$ cat src/rtl/fib_sched_pkg.sv
// fib_sched_pkg: FSM state type, reset values and engine seed constants
// shared by the Fibonacci run scheduler and its term engine.
`default_nettype none

package fib_sched_pkg;

  typedef enum logic [0:0] {
    IDLE = 1'b0,
    RUN  = 1'b1
  } state_t;

  localparam state_t STATE_RST = IDLE;
  localparam logic   OVF_RST   = 1'b0;

  // Seeds loaded on every clear so each run starts 0, 1, 1, 2, ...
  localparam int A0 = 0;
  localparam int B0 = 1;

endpackage

`default_nettype wire

$ cat src/rtl/fib_core.sv
// fib_core: two-register Fibonacci term engine with sticky wrap tracking.
// term is the current term a; ovf marks that a's true value exceeds 2^WIDTH-1.
`default_nettype none

module fib_core
  import fib_sched_pkg::*;
#(
  parameter int WIDTH = 32
) (
  input  logic             clk,
  input  logic             rst,
  input  logic             clear,
  input  logic             step,
  output logic [WIDTH-1:0] term,
  output logic             ovf
);

  logic [WIDTH-1:0] a;
  logic [WIDTH-1:0] b;
  logic             ovf_a;
  logic             ovf_b;
  logic [WIDTH:0]   sum;

  assign sum = {1'b0, a} + {1'b0, b};

  // b is one term ahead of a, so its wrap flag becomes a's flag one step later.
  always_ff @(posedge clk) begin
    if (rst || clear) begin
      a     <= WIDTH'(A0);
      b     <= WIDTH'(B0);
      ovf_a <= OVF_RST;
      ovf_b <= OVF_RST;
    end else if (step) begin
      a     <= b;
      b     <= sum[WIDTH-1:0];
      ovf_b <= sum[WIDTH] | ovf_a | ovf_b;
      ovf_a <= ovf_b;
    end
  end

  assign term = a;
  assign ovf  = ovf_a;

endmodule

`default_nettype wire

$ cat src/rtl/fib_sched.sv
// fib_sched: round-robin scheduler sharing one Fibonacci engine among
// NUM_REQ requesters; streams tagged terms on a valid/ready port.
`default_nettype none

module fib_sched
  import fib_sched_pkg::*;
#(
  parameter  int NUM_REQ = 4,
  parameter  int WIDTH   = 32,
  parameter  int CNT_W   = 8,
  localparam int ID_W    = $clog2(NUM_REQ)
) (
  input  logic                     clk,
  input  logic                     rst,
  input  logic [NUM_REQ-1:0]       req_valid,
  input  logic [NUM_REQ*CNT_W-1:0] req_count,
  output logic [NUM_REQ-1:0]       req_ready,
  output logic                     out_valid,
  input  logic                     out_ready,
  output logic [WIDTH-1:0]         out_data,
  output logic [ID_W-1:0]          out_id,
  output logic                     out_last,
  output logic                     out_ovf,
  output logic                     busy
);

  state_t           state;
  state_t           next_state;
  logic [ID_W-1:0]  rr_ptr;
  logic [ID_W-1:0]  id;
  logic [CNT_W-1:0] remaining;

  logic             any_req;
  logic [ID_W-1:0]  gidx;
  logic [CNT_W-1:0] gcount;
  logic             accept;
  logic             fire;
  logic             last;
  logic [WIDTH-1:0] term;
  logic             term_ovf;

  // Walk offsets from NUM_REQ down to 1 so the nearest requester after rr_ptr wins.
  always_comb begin
    any_req = 1'b0;
    gidx    = '0;
    for (int i = NUM_REQ; i >= 1; i--) begin
      if (req_valid[ID_W'((int'(rr_ptr) + i) % NUM_REQ)]) begin
        any_req = 1'b1;
        gidx    = ID_W'((int'(rr_ptr) + i) % NUM_REQ);
      end
    end
  end

  assign gcount = req_count[int'(gidx)*CNT_W +: CNT_W];
  assign accept = (state == IDLE) && any_req;
  assign last   = (remaining == CNT_W'(1));
  assign fire   = (state == RUN) && out_ready;

  always_comb begin
    req_ready = '0;
    if (accept) req_ready[gidx] = 1'b1;
  end

  // FSM: state register
  always_ff @(posedge clk) begin
    if (rst) state <= STATE_RST;
    else     state <= next_state;
  end

  // FSM: next-state logic
  always_comb begin
    next_state = state;
    case (state)
      IDLE:    if (accept && gcount != '0) next_state = RUN;
      RUN:     if (fire && last)           next_state = IDLE;
      default: next_state = IDLE;
    endcase
  end

  // FSM: output decode; payload is forced to zero outside RUN
  always_comb begin
    out_valid = (state == RUN);
    busy      = (state == RUN);
    out_data  = out_valid ? term     : '0;
    out_id    = out_valid ? id       : '0;
    out_last  = out_valid ? last     : 1'b0;
    out_ovf   = out_valid ? term_ovf : 1'b0;
  end

  always_ff @(posedge clk) begin
    if (rst) begin
      rr_ptr    <= ID_W'(NUM_REQ - 1);
      id        <= '0;
      remaining <= '0;
    end else if (accept) begin
      rr_ptr    <= gidx;
      id        <= gidx;
      remaining <= gcount;
    end else if (fire) begin
      remaining <= remaining - CNT_W'(1);
    end
  end

  fib_core #(
    .WIDTH(WIDTH)
  ) u_core (
    .clk  (clk),
    .rst  (rst),
    .clear(accept),
    .step (fire),
    .term (term),
    .ovf  (term_ovf)
  );

endmodule

`default_nettype wire

$ cat config.mk
export PLATFORM = asap7
export DESIGN_NAME = fib_sched
export DESIGN_NICKNAME = d
export VERILOG_FILES = /design/src/rtl/fib_sched_pkg.sv /design/src/rtl/fib_core.sv /design/src/rtl/fib_sched.sv
export SDC_FILE = /design/constraint.sdc
export NUM_CORES = 1
export LEC_CHECK = 0
export BUFFER_PORTS_ARGS = -buffer_cell BUFx2_ASAP7_75t_R
export CORE_MARGIN = 0.75
export CORE_UTILIZATION = 60
export CORNER = BC
export DETAILED_ROUTE_END_ITERATION = 10
export GPL_TIMING_DRIVEN = 0
export HOLD_SLACK_MARGIN = 15.0
export PLACE_DENSITY = 0.85
export SYNTH_ARGS = -nofsm -noshare
export SYNTH_HDL_FRONTEND = slang
export SYNTH_SLANG_ARGS = --single-unit
$ cat constraint.sdc
# times in ps, capacitances in fF
create_clock -name clk -period 315 [get_ports clk]
set_input_delay 15.75 -clock clk [delete_from_list [all_inputs] [get_ports clk]]
set_output_delay 15.75 -clock clk [all_outputs]
set_load 1 [all_outputs]
==> results of run 1 <==
logic make-up after synthesis:
logic type,synth area share
AOI/OAI and AO/OA,0.2523
xor gates and xnor gates,0.1021
adders and majority gates,0.03364
buffers and inverters,0.08805
DFF,0.2311
and+or+nand+nor,0.2928
path summary, 6_finish.rpt:
path	start	to	slack, ps	cells past startpoint
worst max-delay path	u_core.b[0]	u_core.b[18]	7	12
worst min-delay path	rst	rr_ptr[0]	17	5
worst max register to register	u_core.b[0]	u_core.b[18]	7	12
worst min register to register	id[0]	id[0]	54	2
worst min-delay path, delay by kind of cell:
kind | cells | cell delay (ps)
AO/OA/AOI/OAI | 1 | 13
buffers and inverters | 4 | 51
registers in the layout, indices dropped and copies added, names as in the netlist:
register      flops
u_core.ovf_b      1
busy              1
u_core.b         32
u_core.term      32
remaining         8
u_core.ovf        1
id                2
rr_ptr            2
power by group through the flow:
stage	registers (mW)	clock network, mW	logic, mW
6_report	0.413	0.320	0.240
5_1_grt	0.414	0.331	0.251
4_1_cts	0.413	0.320	0.238
3_5_place_dp	0.428	0	0.232
3_3_place_gp	0.427	0	0.230
2_1_floorplan	0.426	0	0.191
cell type report:
class | instances | area share
clock buffers | 14 | 0.01829
plain buffers | 79 | 0.05566
flip-flops and latches | 79 | 0.2051
multi-input cells | 611 | 0.6044
repair buffers | 102 | 0.06772
inverters | 58 | 0.02270
clock inverters | 2 | 0.001687
well taps | 94 | 0.02439
synth_stat cells, types with 14 or more instances:
master    instances
NOR2x1           48
OA211x2          46
OR2x2            24
XOR2x2           29
OAI21x1          25
AND3x1           54
INVx1            58
XNOR2x2          29
DFFHQNx1         79
BUFx2            72
AO21x1           46
OA21x2           38
NAND2x1          75
MAJx2            24
AND2x2           45
NAND3x1          14
OR3x1            28
cell usage in the layout (no fill, tap or decap), types with 25 or more instances in the layout:
master,instances
INVx1,57
OA21x2,38
OAI21x1,25
AND3x1,54
AO21x1,46
AND2x2,45
XOR2x2,29
BUFx2,163
DFFHQNx1,78
OA211x2,46
NAND2x1,75
XNOR2x2,29
NOR2x1,47
OR3x1,28
metal layers:
layer	track usage	vias up
M1	-	3055
M2	0.2714	4128
M3	0.2509	448
M4	0.02549	53
M5	0.03359	2
M6	0	0
M7	0	-
stage by stage:
stage	std cells	util	total power, mW	setup WS (ps)	instance area (sq um)
final	1039	0.6891	0.9736	7.340	112.4
after global routing	1039	0.6891	0.9957	-1.402	112.4
after CTS	1029	0.6832	0.9708	1.264	111.4
after detailed placement	1000	0.6633	0.6598	-16.63	108.2
after global placement	1000	0.6633	0.6575	-14.48	108.2
after floorplan	827	-	0.6172	11.46	99.68
what timing repair did:
action | CTS | global route
hold buffers | 10 | 1
endpoints found under the setup margin | 4 | 4
setup buffers | 3 | 9
gates resized for setup | 0 | 4
pin swaps | 3 | 7
hold endpoints to repair | 12 | 1
==> flow_summary.yaml, run 1 <==
outcome:
  status: "complete, no violations"
die:
  die_x_microns: 14.39
  ios: 81
  rows: 47
  start_util: 0.6112
  die_y_microns: 14.39
  core_area_sq_um: 163.1
  die_area_sq_um: 207.0
synth:
  yosysSeqAreaShare: 0.2311
  synth_area_leader_cell: "DFFHQNx1"
  synthFlopType: "DFFHQNx1"
  post_synth_inst_count: 827
  ys_types: 41
  synthTopCellsByArea: "DFFHQNx1 23%, NAND2x1 6.6%, OA211x2 5.4%"
  syn_nets: 867
  syn_area_sq_um: 99.68
  ys_async_sr_fraction: 0
  synth_top_area_share: 0.2311
  ys_warn_count: 1
  synth_area_per_cell_sq_um: 0.1205
  yosys_register_bits: 79
timing:
  tns_ps: 0
  period_minus_slack_ps: 307.7
  whs_ps: 17.23
  finalMaxSlewViolations: 0
  fmax_mhz: 3250
  worstMarginPinSlew_ps: 66.56
  rsz0062_at_grt: "yes"
  relSlewSlack: 0.7920
  setup_violations: 0
  hold_violations: 0
  fin_skew_ps: 4.017
  fin_crit_sh: 0.9767
cells_and_area:
  antennaDiodeCount: 0
  regArea_sq_um: 23.05
  multi_input_area_sq_um: 67.93
  fillCellCount: 899
  area_growth_syn_to_layout_pct: 12.74
  drive_gt1_frac: 0.4825
  layout.nets: 980
pwr:
  leakagePower_nw: 80.41
  cellPowerDensity_nw_per_um2: 8663
  clkPwrFrac: 0.329
  internal_power_uw: 686.2
  combPwrFrac: 0.247
  swShare: 0.2951
  p_sw_uw: 287.3
  seq_power_share: 0.424
  peakVddDrop_v: 0.002868
worst_setup_path:
  path_buf_inv: 1
  worst_setup_path_end_kind: "register"
  cpLargestDelayFamily: "compound AO/OA/AOI/OAI gates"
  cp.required_ps: 356
  worstSetupStartpointType: "register"
  crit_chain: "NOR2x2 > FAx1 > MAJx2 > OAI21x1 > AOI211x1 > OAI21x1 > AOI211x1 > BUFx3 > OA31x2 > XNOR2x2 > AND4x1 > AO21x1"
  cp_slowest_cell: "DFFHQNx2"
  crit_type: "reg -> reg"
  path_max_fanout: 4
  crit_path_max_incr_delay_ps: 52
  cp.arrival_ps: 349
placed_design:
  port_buffers: 79
  gp_congestion: 0.5929
  dp_hpwl_microns: 1539
min_path:
  hp-class: "in -> reg"
job:
  maxCapViolCount: 0
clocking:
  cts_made_buffers: 9
  clock_path_buffers: 2
  h-tree-depth: 3
  cts_sinks: 79
  cts_tree: "built"
  path_clk_slew_ps: 20
  cts_root_buf: "BUFx4"
  clkLatencyLatePin_ps: 50
detailed_routing:
  m2Wirelength_microns: 765
  top_layer: "M6"
  drtPass1Iterations: 4
  vias: 7686
  ant_nets: 0
  drc: 0
  totalWireLength_microns: 2054
  dr_wl_m3_microns: 1017
  viasPerCell: 7.397
  drt-initial-drc-count: 140
  dr_wl_m4_microns: 218
  routedWlPerCell_microns: 1.977
grt:
  grt_overflow: 0
  grt_max_degree: 14
  grt_use_total: 0.1202
  grt_pass1_wl_microns: 3242
  grt_pass1_vias: 7105
No activity file was read; power rests on OpenSTA's default activity.
==> inputs of run 2 (changes only) <==
==> constraint.sdc (replaced) <==
# times in ps, capacitances in fF
create_clock -name clk -period 315 [get_ports clk]
set_input_delay 47.25 -clock clk [delete_from_list [all_inputs] [get_ports clk]]
set_output_delay 47.25 -clock clk [all_outputs]
set_load 1 [all_outputs]
==> flow_summary.yaml, run 2 (synthesis gave the netlist of run 1 again) <==
outcome:
  status: "complete, no violations"
pwr:
  cellPowerDensity_nw_per_um2: 8679
  combPwrFrac: 0.243
  p_sw_uw: 286.3
  leakagePower_nw: 79.98
  peakVddDrop_v: 0.002868
  clkPwrFrac: 0.331
  swShare: 0.2955
  internal_power_uw: 682.6
  seq_power_share: 0.426
timing:
  rsz0062_at_grt: "yes"
  whs_ps: 15.91
  fmax_mhz: 3237
  setup_violations: 0
  relSlewSlack: 0.7940
  period_minus_slack_ps: 309.0
  fin_crit_sh: 0.9808
  finalMaxSlewViolations: 0
  hold_violations: 0
  worstMarginPinSlew_ps: 65.92
  fin_skew_ps: 3.677
cells_and_area:
  area_growth_syn_to_layout_pct: 12.01
  drive_gt1_frac: 0.4770
  final_area_sq_um: 111.7
  final_cell_mix: "153 x BUFx2, 78 x DFFHQNx1, 75 x NAND2x1, 57 x INVx1, 54 x AND3x1"
  final_common_cell: "BUFx2"
  finish.utilization: 0.6846
  antennaDiodeCount: 0
  layout.nets: 970
min_path:
  hp-class: "in -> reg"
  hp-start: "rst"
  min_to: "busy"
  whs_path_depth: 3
clocking:
  clkLatencyLatePin_ps: 50
  cts_made_buffers: 9
  h-tree-depth: 3
  cts_tree: "built"
  cts_sinks: 79
  cts_root_buf: "BUFx4"
  path_clk_slew_ps: 20
  clock_path_buffers: 2
detailed_routing:
  ant_nets: 0
  vias: 7658
  drt-initial-drc-count: 127
  drc: 0
  routedWlPerCell_microns: 1.990
  drtPass1Iterations: 4
  totalWireLength_microns: 2048
  viasPerCell: 7.442
job:
  maxCapViolCount: 0
worst_setup_path:
  path_max_fanout: 4
  cp.arrival_ps: 350
  worstSetupStartpointType: "register"
  worst_setup_path_end_kind: "register"
  cp.required_ps: 356
  cpLargestDelayFamily: "compound AO/OA/AOI/OAI gates"
  crit_type: "reg -> reg"
  cp_slowest_cell: "DFFHQNx1"
  r2r-end: "u_core.b[18]"
  crit_chain: "BUFx3 > NOR2x2 > FAx1 > MAJx2 > OAI21x1 > AOI211x1 > OAI21x1 > AOI211x1 > BUFx3 > OA31x2 > XNOR2x2 > AND4x1 > AO21x1"
  r2r_cells: 13
  path_buf_inv: 2
  crit_path_max_incr_delay_ps: 36
  reg2reg_from: "u_core.term[0]"
  rrSetupSlack_ps: 6
grt:
  use_m2: 0.2705
  grt_max_degree: 14
  use_m4: 0.02568
  grt_pass1_vias: 7074
  grt_overflow: 0
  gr-max-usage-layer: "M2"
  grt_pass1_wl_microns: 3230
  grt_util_m3: 0.2496
  grt_use_total: 0.1199
placed_design:
  port_buffers: 79
  dp_hpwl_microns: 1539
  post_dp_cell_area_sq_um: 108.2
  gp_congestion: 0.5929
die:
  die_x_microns: 14.39
  die_area_sq_um: 207.0
  ios: 81
  core_area_sq_um: 163.1
  rows: 47
  start_util: 0.6112
  die_y_microns: 14.39
==> run 2: cell count changes in the layout (fill, tap and decap cells not counted), sizes merged <==
cell | before | now
BUF | 195 | 185
==> run 2: worst register-to-register path: cells and delay by family, from the launching register on <==
kind | cells | stage delay, ps
AOI/OAI and AO/OA | 6 | 118
adders and majority gates | 2 | 49
buffers and inverters | 2 | 42
DFF | 1 | 36
and+or+nand+nor | 2 | 32
xor gates and xnor gates | 1 | 22
==> run 2: worst max path at each step <==
stage	end	slack, ps	depth (start not counted)	start
after global routing	u_core.b[18]	-1	13	u_core.term[0]
final	u_core.b[18]	6	13	u_core.term[0]
after CTS	u_core.b[18]	1	13	u_core.term[0]
after floorplan	u_core.b[26]	11	12	u_core.term[0]
after global placement	u_core.b[26]	-14	12	u_core.term[0]
after detailed placement	u_core.b[30]	-17	12	u_core.term[0]
==> run 2: layout make-up <==
| class | count | area (sq um) |
|---|---|---|
| Buffer | 79 | 6.255 |
| Multi-Input combinational cell | 611 | 67.93 |
| Fill cell | 905 | 51.44 |
| Sequential cell | 79 | 23.05 |
| Clock inverter | 2 | 0.1895 |
| Inverter | 58 | 2.552 |
| Clock buffer | 14 | 2.056 |
| Timing Repair Buffer | 92 | 6.882 |
| Tap cell | 94 | 2.741 |
==> run 2: repair_timing <==
action	4_1_cts	5_1_grt
setup buffers	3	9
hold buffers	1	0
pin swaps	3	7
hold endpoints to repair	2	0
resized for setup	0	4
setup endpoints to repair	4	4
==> run 2: per-layer routing <==
metal  wire length, microns  vias to the layer above
M1                        -                     3034
M2                      767                     4128
M3                     1010                      439
M4                      216                       57
M5                       54                        0
M6                        0                        0
M7                        0                        -
==> run 2: power by group through the flow <==
stage          Sequential, mW  Clock, mW  Combinational [mW]
2_1_floorplan           0.426          0               0.191
3_5_place_dp            0.428          0               0.232
3_3_place_gp            0.427          0               0.230
5_1_grt                 0.414      0.331               0.246
6_report                0.413      0.321               0.236
4_1_cts                 0.413      0.320               0.233
==> run 2: through the flow <==
stage,total power [mW],TNS [ps],instances,setup WS [ps]
after floorplan,0.6172,0,827,11.46
after global placement,0.6575,-39.00,1000,-14.48
after detailed placement,0.6598,-48.45,1000,-16.63
after CTS,0.9664,0,1020,1.264
after global routing,0.9907,-1.402,1029,-1.402
final,0.9690,0,1029,6.044
==> inputs of run 3 (changes only) <==
Settings changed: ABC_AREA set to 1, CORE_MARGIN 0.75 to not set.
==> flow_summary.yaml, run 3 <==
timing:
  fin_skew_ps: 3.758
  whs_ps: 27.34
  fmax_mhz: 3215
  finalMaxSlewViolations: 0
  fin_crit_sh: 0.9876
  period_minus_slack_ps: 311.1
  setup_violations: 0
  worstMarginPinSlew_ps: 52.59
  rsz0062_at_grt: "yes"
  hold_violations: 0
  relSlewSlack: 0.8357
synth:
  synth_adder_area_share: 0.01785
  ys_async_sr_fraction: 0
  synth_top_area_share: 0.2312
  synth-compound-area-share: 0.2890
  yosysSeqAreaShare: 0.2312
  ys_warn_count: 1
  ys_types: 35
  synthFlopType: "DFFHQNx1"
  synth_area_per_cell_sq_um: 0.1119
  synth_area_leader_cell: "DFFHQNx1"
  yosys_register_bits: 79
  post_synth_inst_count: 890
  syn_area_sq_um: 99.63
  synthTopCellsByArea: "DFFHQNx1 23%, AO21x1 9.7%, AOI21x1 9.6%"
  yosys-top-cells-count: "127 x INVx1, 111 x AO21x1, 105 x NOR2x1"
  synth_comb_area_leader: "compound AO/OA/AOI/OAI gates"
  synth_most_common_cell: "INVx1"
  synth_xor_area_frac: 0.09366
  syn_nets: 930
  yosys.area_share.simple: 0.2680
grt:
  grt_overflow: 0
  grt_max_degree: 13
  grt_pass1_wl_microns: 3201
  grt_pass1_vias: 7035
  grt_use_total: 0.1096
worst_setup_path:
  reg2reg_from: "rr_ptr[0]"
  worstSetupStartpointType: "register"
  r2r-end: "busy"
  cp.arrival_ps: 264
  cp.required_ps: 268
  r2r_cells: 16
  path_max_fanout: 10
  crit_end: "req_ready[0]"
  worst_setup_path_end_kind: "output pin"
  crit_start: "rr_ptr[0]"
  crit_type: "reg -> out"
  rrSetupSlack_ps: 32
cells_and_area:
  finish.utilization: 0.6835
  layout.nets: 1035
  fillCellCount: 886
  stdcell_count: 1093
  regArea_sq_um: 23.05
  area_growth_syn_to_layout_pct: 11.90
  antennaDiodeCount: 0
  multi_input_area_sq_um: 66.69
  final_cell_mix: "124 x INVx1, 109 x AO21x1, 108 x BUFx2, 105 x NOR2x1, 82 x AOI21x1"
  drive_gt1_frac: 0.3463
  final_common_cell: "INVx1"
clocking:
  path_clk_slew_ps: 19
  cts_tree: "built"
  cts_made_buffers: 9
  cts_sinks: 79
  h-tree-depth: 3
  clkLatencyLatePin_ps: 49
  clock_path_buffers: 2
  cts_root_buf: "BUFx4"
placed_design:
  dp_cells: 1063
  gp_congestion: 0.5519
  port_buffers: 79
  dp_hpwl_microns: 1555
detailed_routing:
  vias: 7441
  routedWlPerCell_microns: 1.805
  totalWireLength_microns: 1973
  ant_nets: 0
  drc: 0
  viasPerCell: 6.808
  drtPass1Iterations: 4
  drt-initial-drc-count: 119
die:
  core_area_sq_um: 163.1
  ios: 81
  rows: 47
  start_util: 0.6109
  die_area_sq_um: 221.6
  die_y_microns: 14.89
  die_x_microns: 14.89
job:
  maxCapViolCount: 0
outcome:
  status: "complete, no violations"
pwr:
  cellPowerDensity_nw_per_um2: 18570
  peakVddDrop_v: 0.005886
  total_power_mw: 2.070
  leakagePower_nw: 74.55
min_path:
  hp-class: "in -> reg"
-- run 3: cell types whose count changed after synthesis, sizes merged, moves of 14 or more --
cell   change
NAND3     -14
NOR2      +65
OA211     -44
OR3       -28
AOI21     +70
INV       +71
NAND2     -17
OR2       -20
AO21      +65
XOR2      +18
AND2      +16
BUF       -36
XNOR2     -23
-- run 3: logic make-up (layout without fill, tap and decap cells) --
logic type / Yosys count / count (layout)
buffers and inverters: 172 / 281
AND/OR/NAND/NOR: 295 / 295
flip-flops: 79 / 79
AO/OA/AOI/OAI: 273 / 273
adder cells (fa/ha/maj): 13 / 13
XOR/XNOR: 58 / 58
-- run 3: through the flow --
step	area [sq um]	TNS (ps)	setup slack [ps]
finish	111.5	0	3.915
CTS	110.6	0	1.094
global placement	108.1	0	38.87
floorplan	99.63	0	60.88
detailed placement	108.1	0	37.48
global route	111.5	-12.03	-4.107
-- run 3: report_power, final --
part / internal, mW / switching [mW]
logic: 0.569 / 0.746
registers: 0.458 / 0.0489
clock network: 0.116 / 0.132
-- run 3: worst min path at each step --
stage,depth (start not counted),end,from
floorplan,1,remaining[2],remaining[2]
CTS,3,u_core.term[30],rst
global route,3,u_core.term[30],rst
global placement,1,remaining[2],remaining[2]
detailed placement,1,remaining[2],remaining[2]
finish,3,u_core.term[30],rst
-- run 3: metal layers --
layer	GRT usage	up-vias	routed length [microns]
M5	0.02513	0	34
M1	-	3080	-
M7	0	-	0
M3	0.2346	368	1009
M4	0.03384	43	202
M6	0	0	0
M2	0.2350	3950	727
-- run 3: cell type report --
class	count	area share
clock buffers	13	0.01347
multi-input cells	639	0.5982
well taps	94	0.02459
plain buffers	43	0.03911
repair buffers	94	0.06500
flip-flops and latches	79	0.2068
clock inverters	2	0.001308
inverters	129	0.05153
-- run 3: worst max-delay path, stage by stage (launching register included) --
cell	delay [ps]
DFFHQNx2	55
BUFx12f	18
XNOR2x1	20
OAI21x1	12
NAND2x1	11
AOI21x1	15
NAND2x2	15
BUFx6f	19
AO21x2	21
NOR2x1	8
BUFx3	14
-- run 3: what timing repair did --
| item | 4_1_cts | 5_1_grt |
|---|---|---|
| hold buffers | 0 | 0 |
| endpoints found under the setup margin | 4 | 4 |
| pin swaps | 4 | 7 |
| setup buffers | 7 | 7 |
| resized for setup | 6 | 9 |
| gates cloned | 1 | 0 |
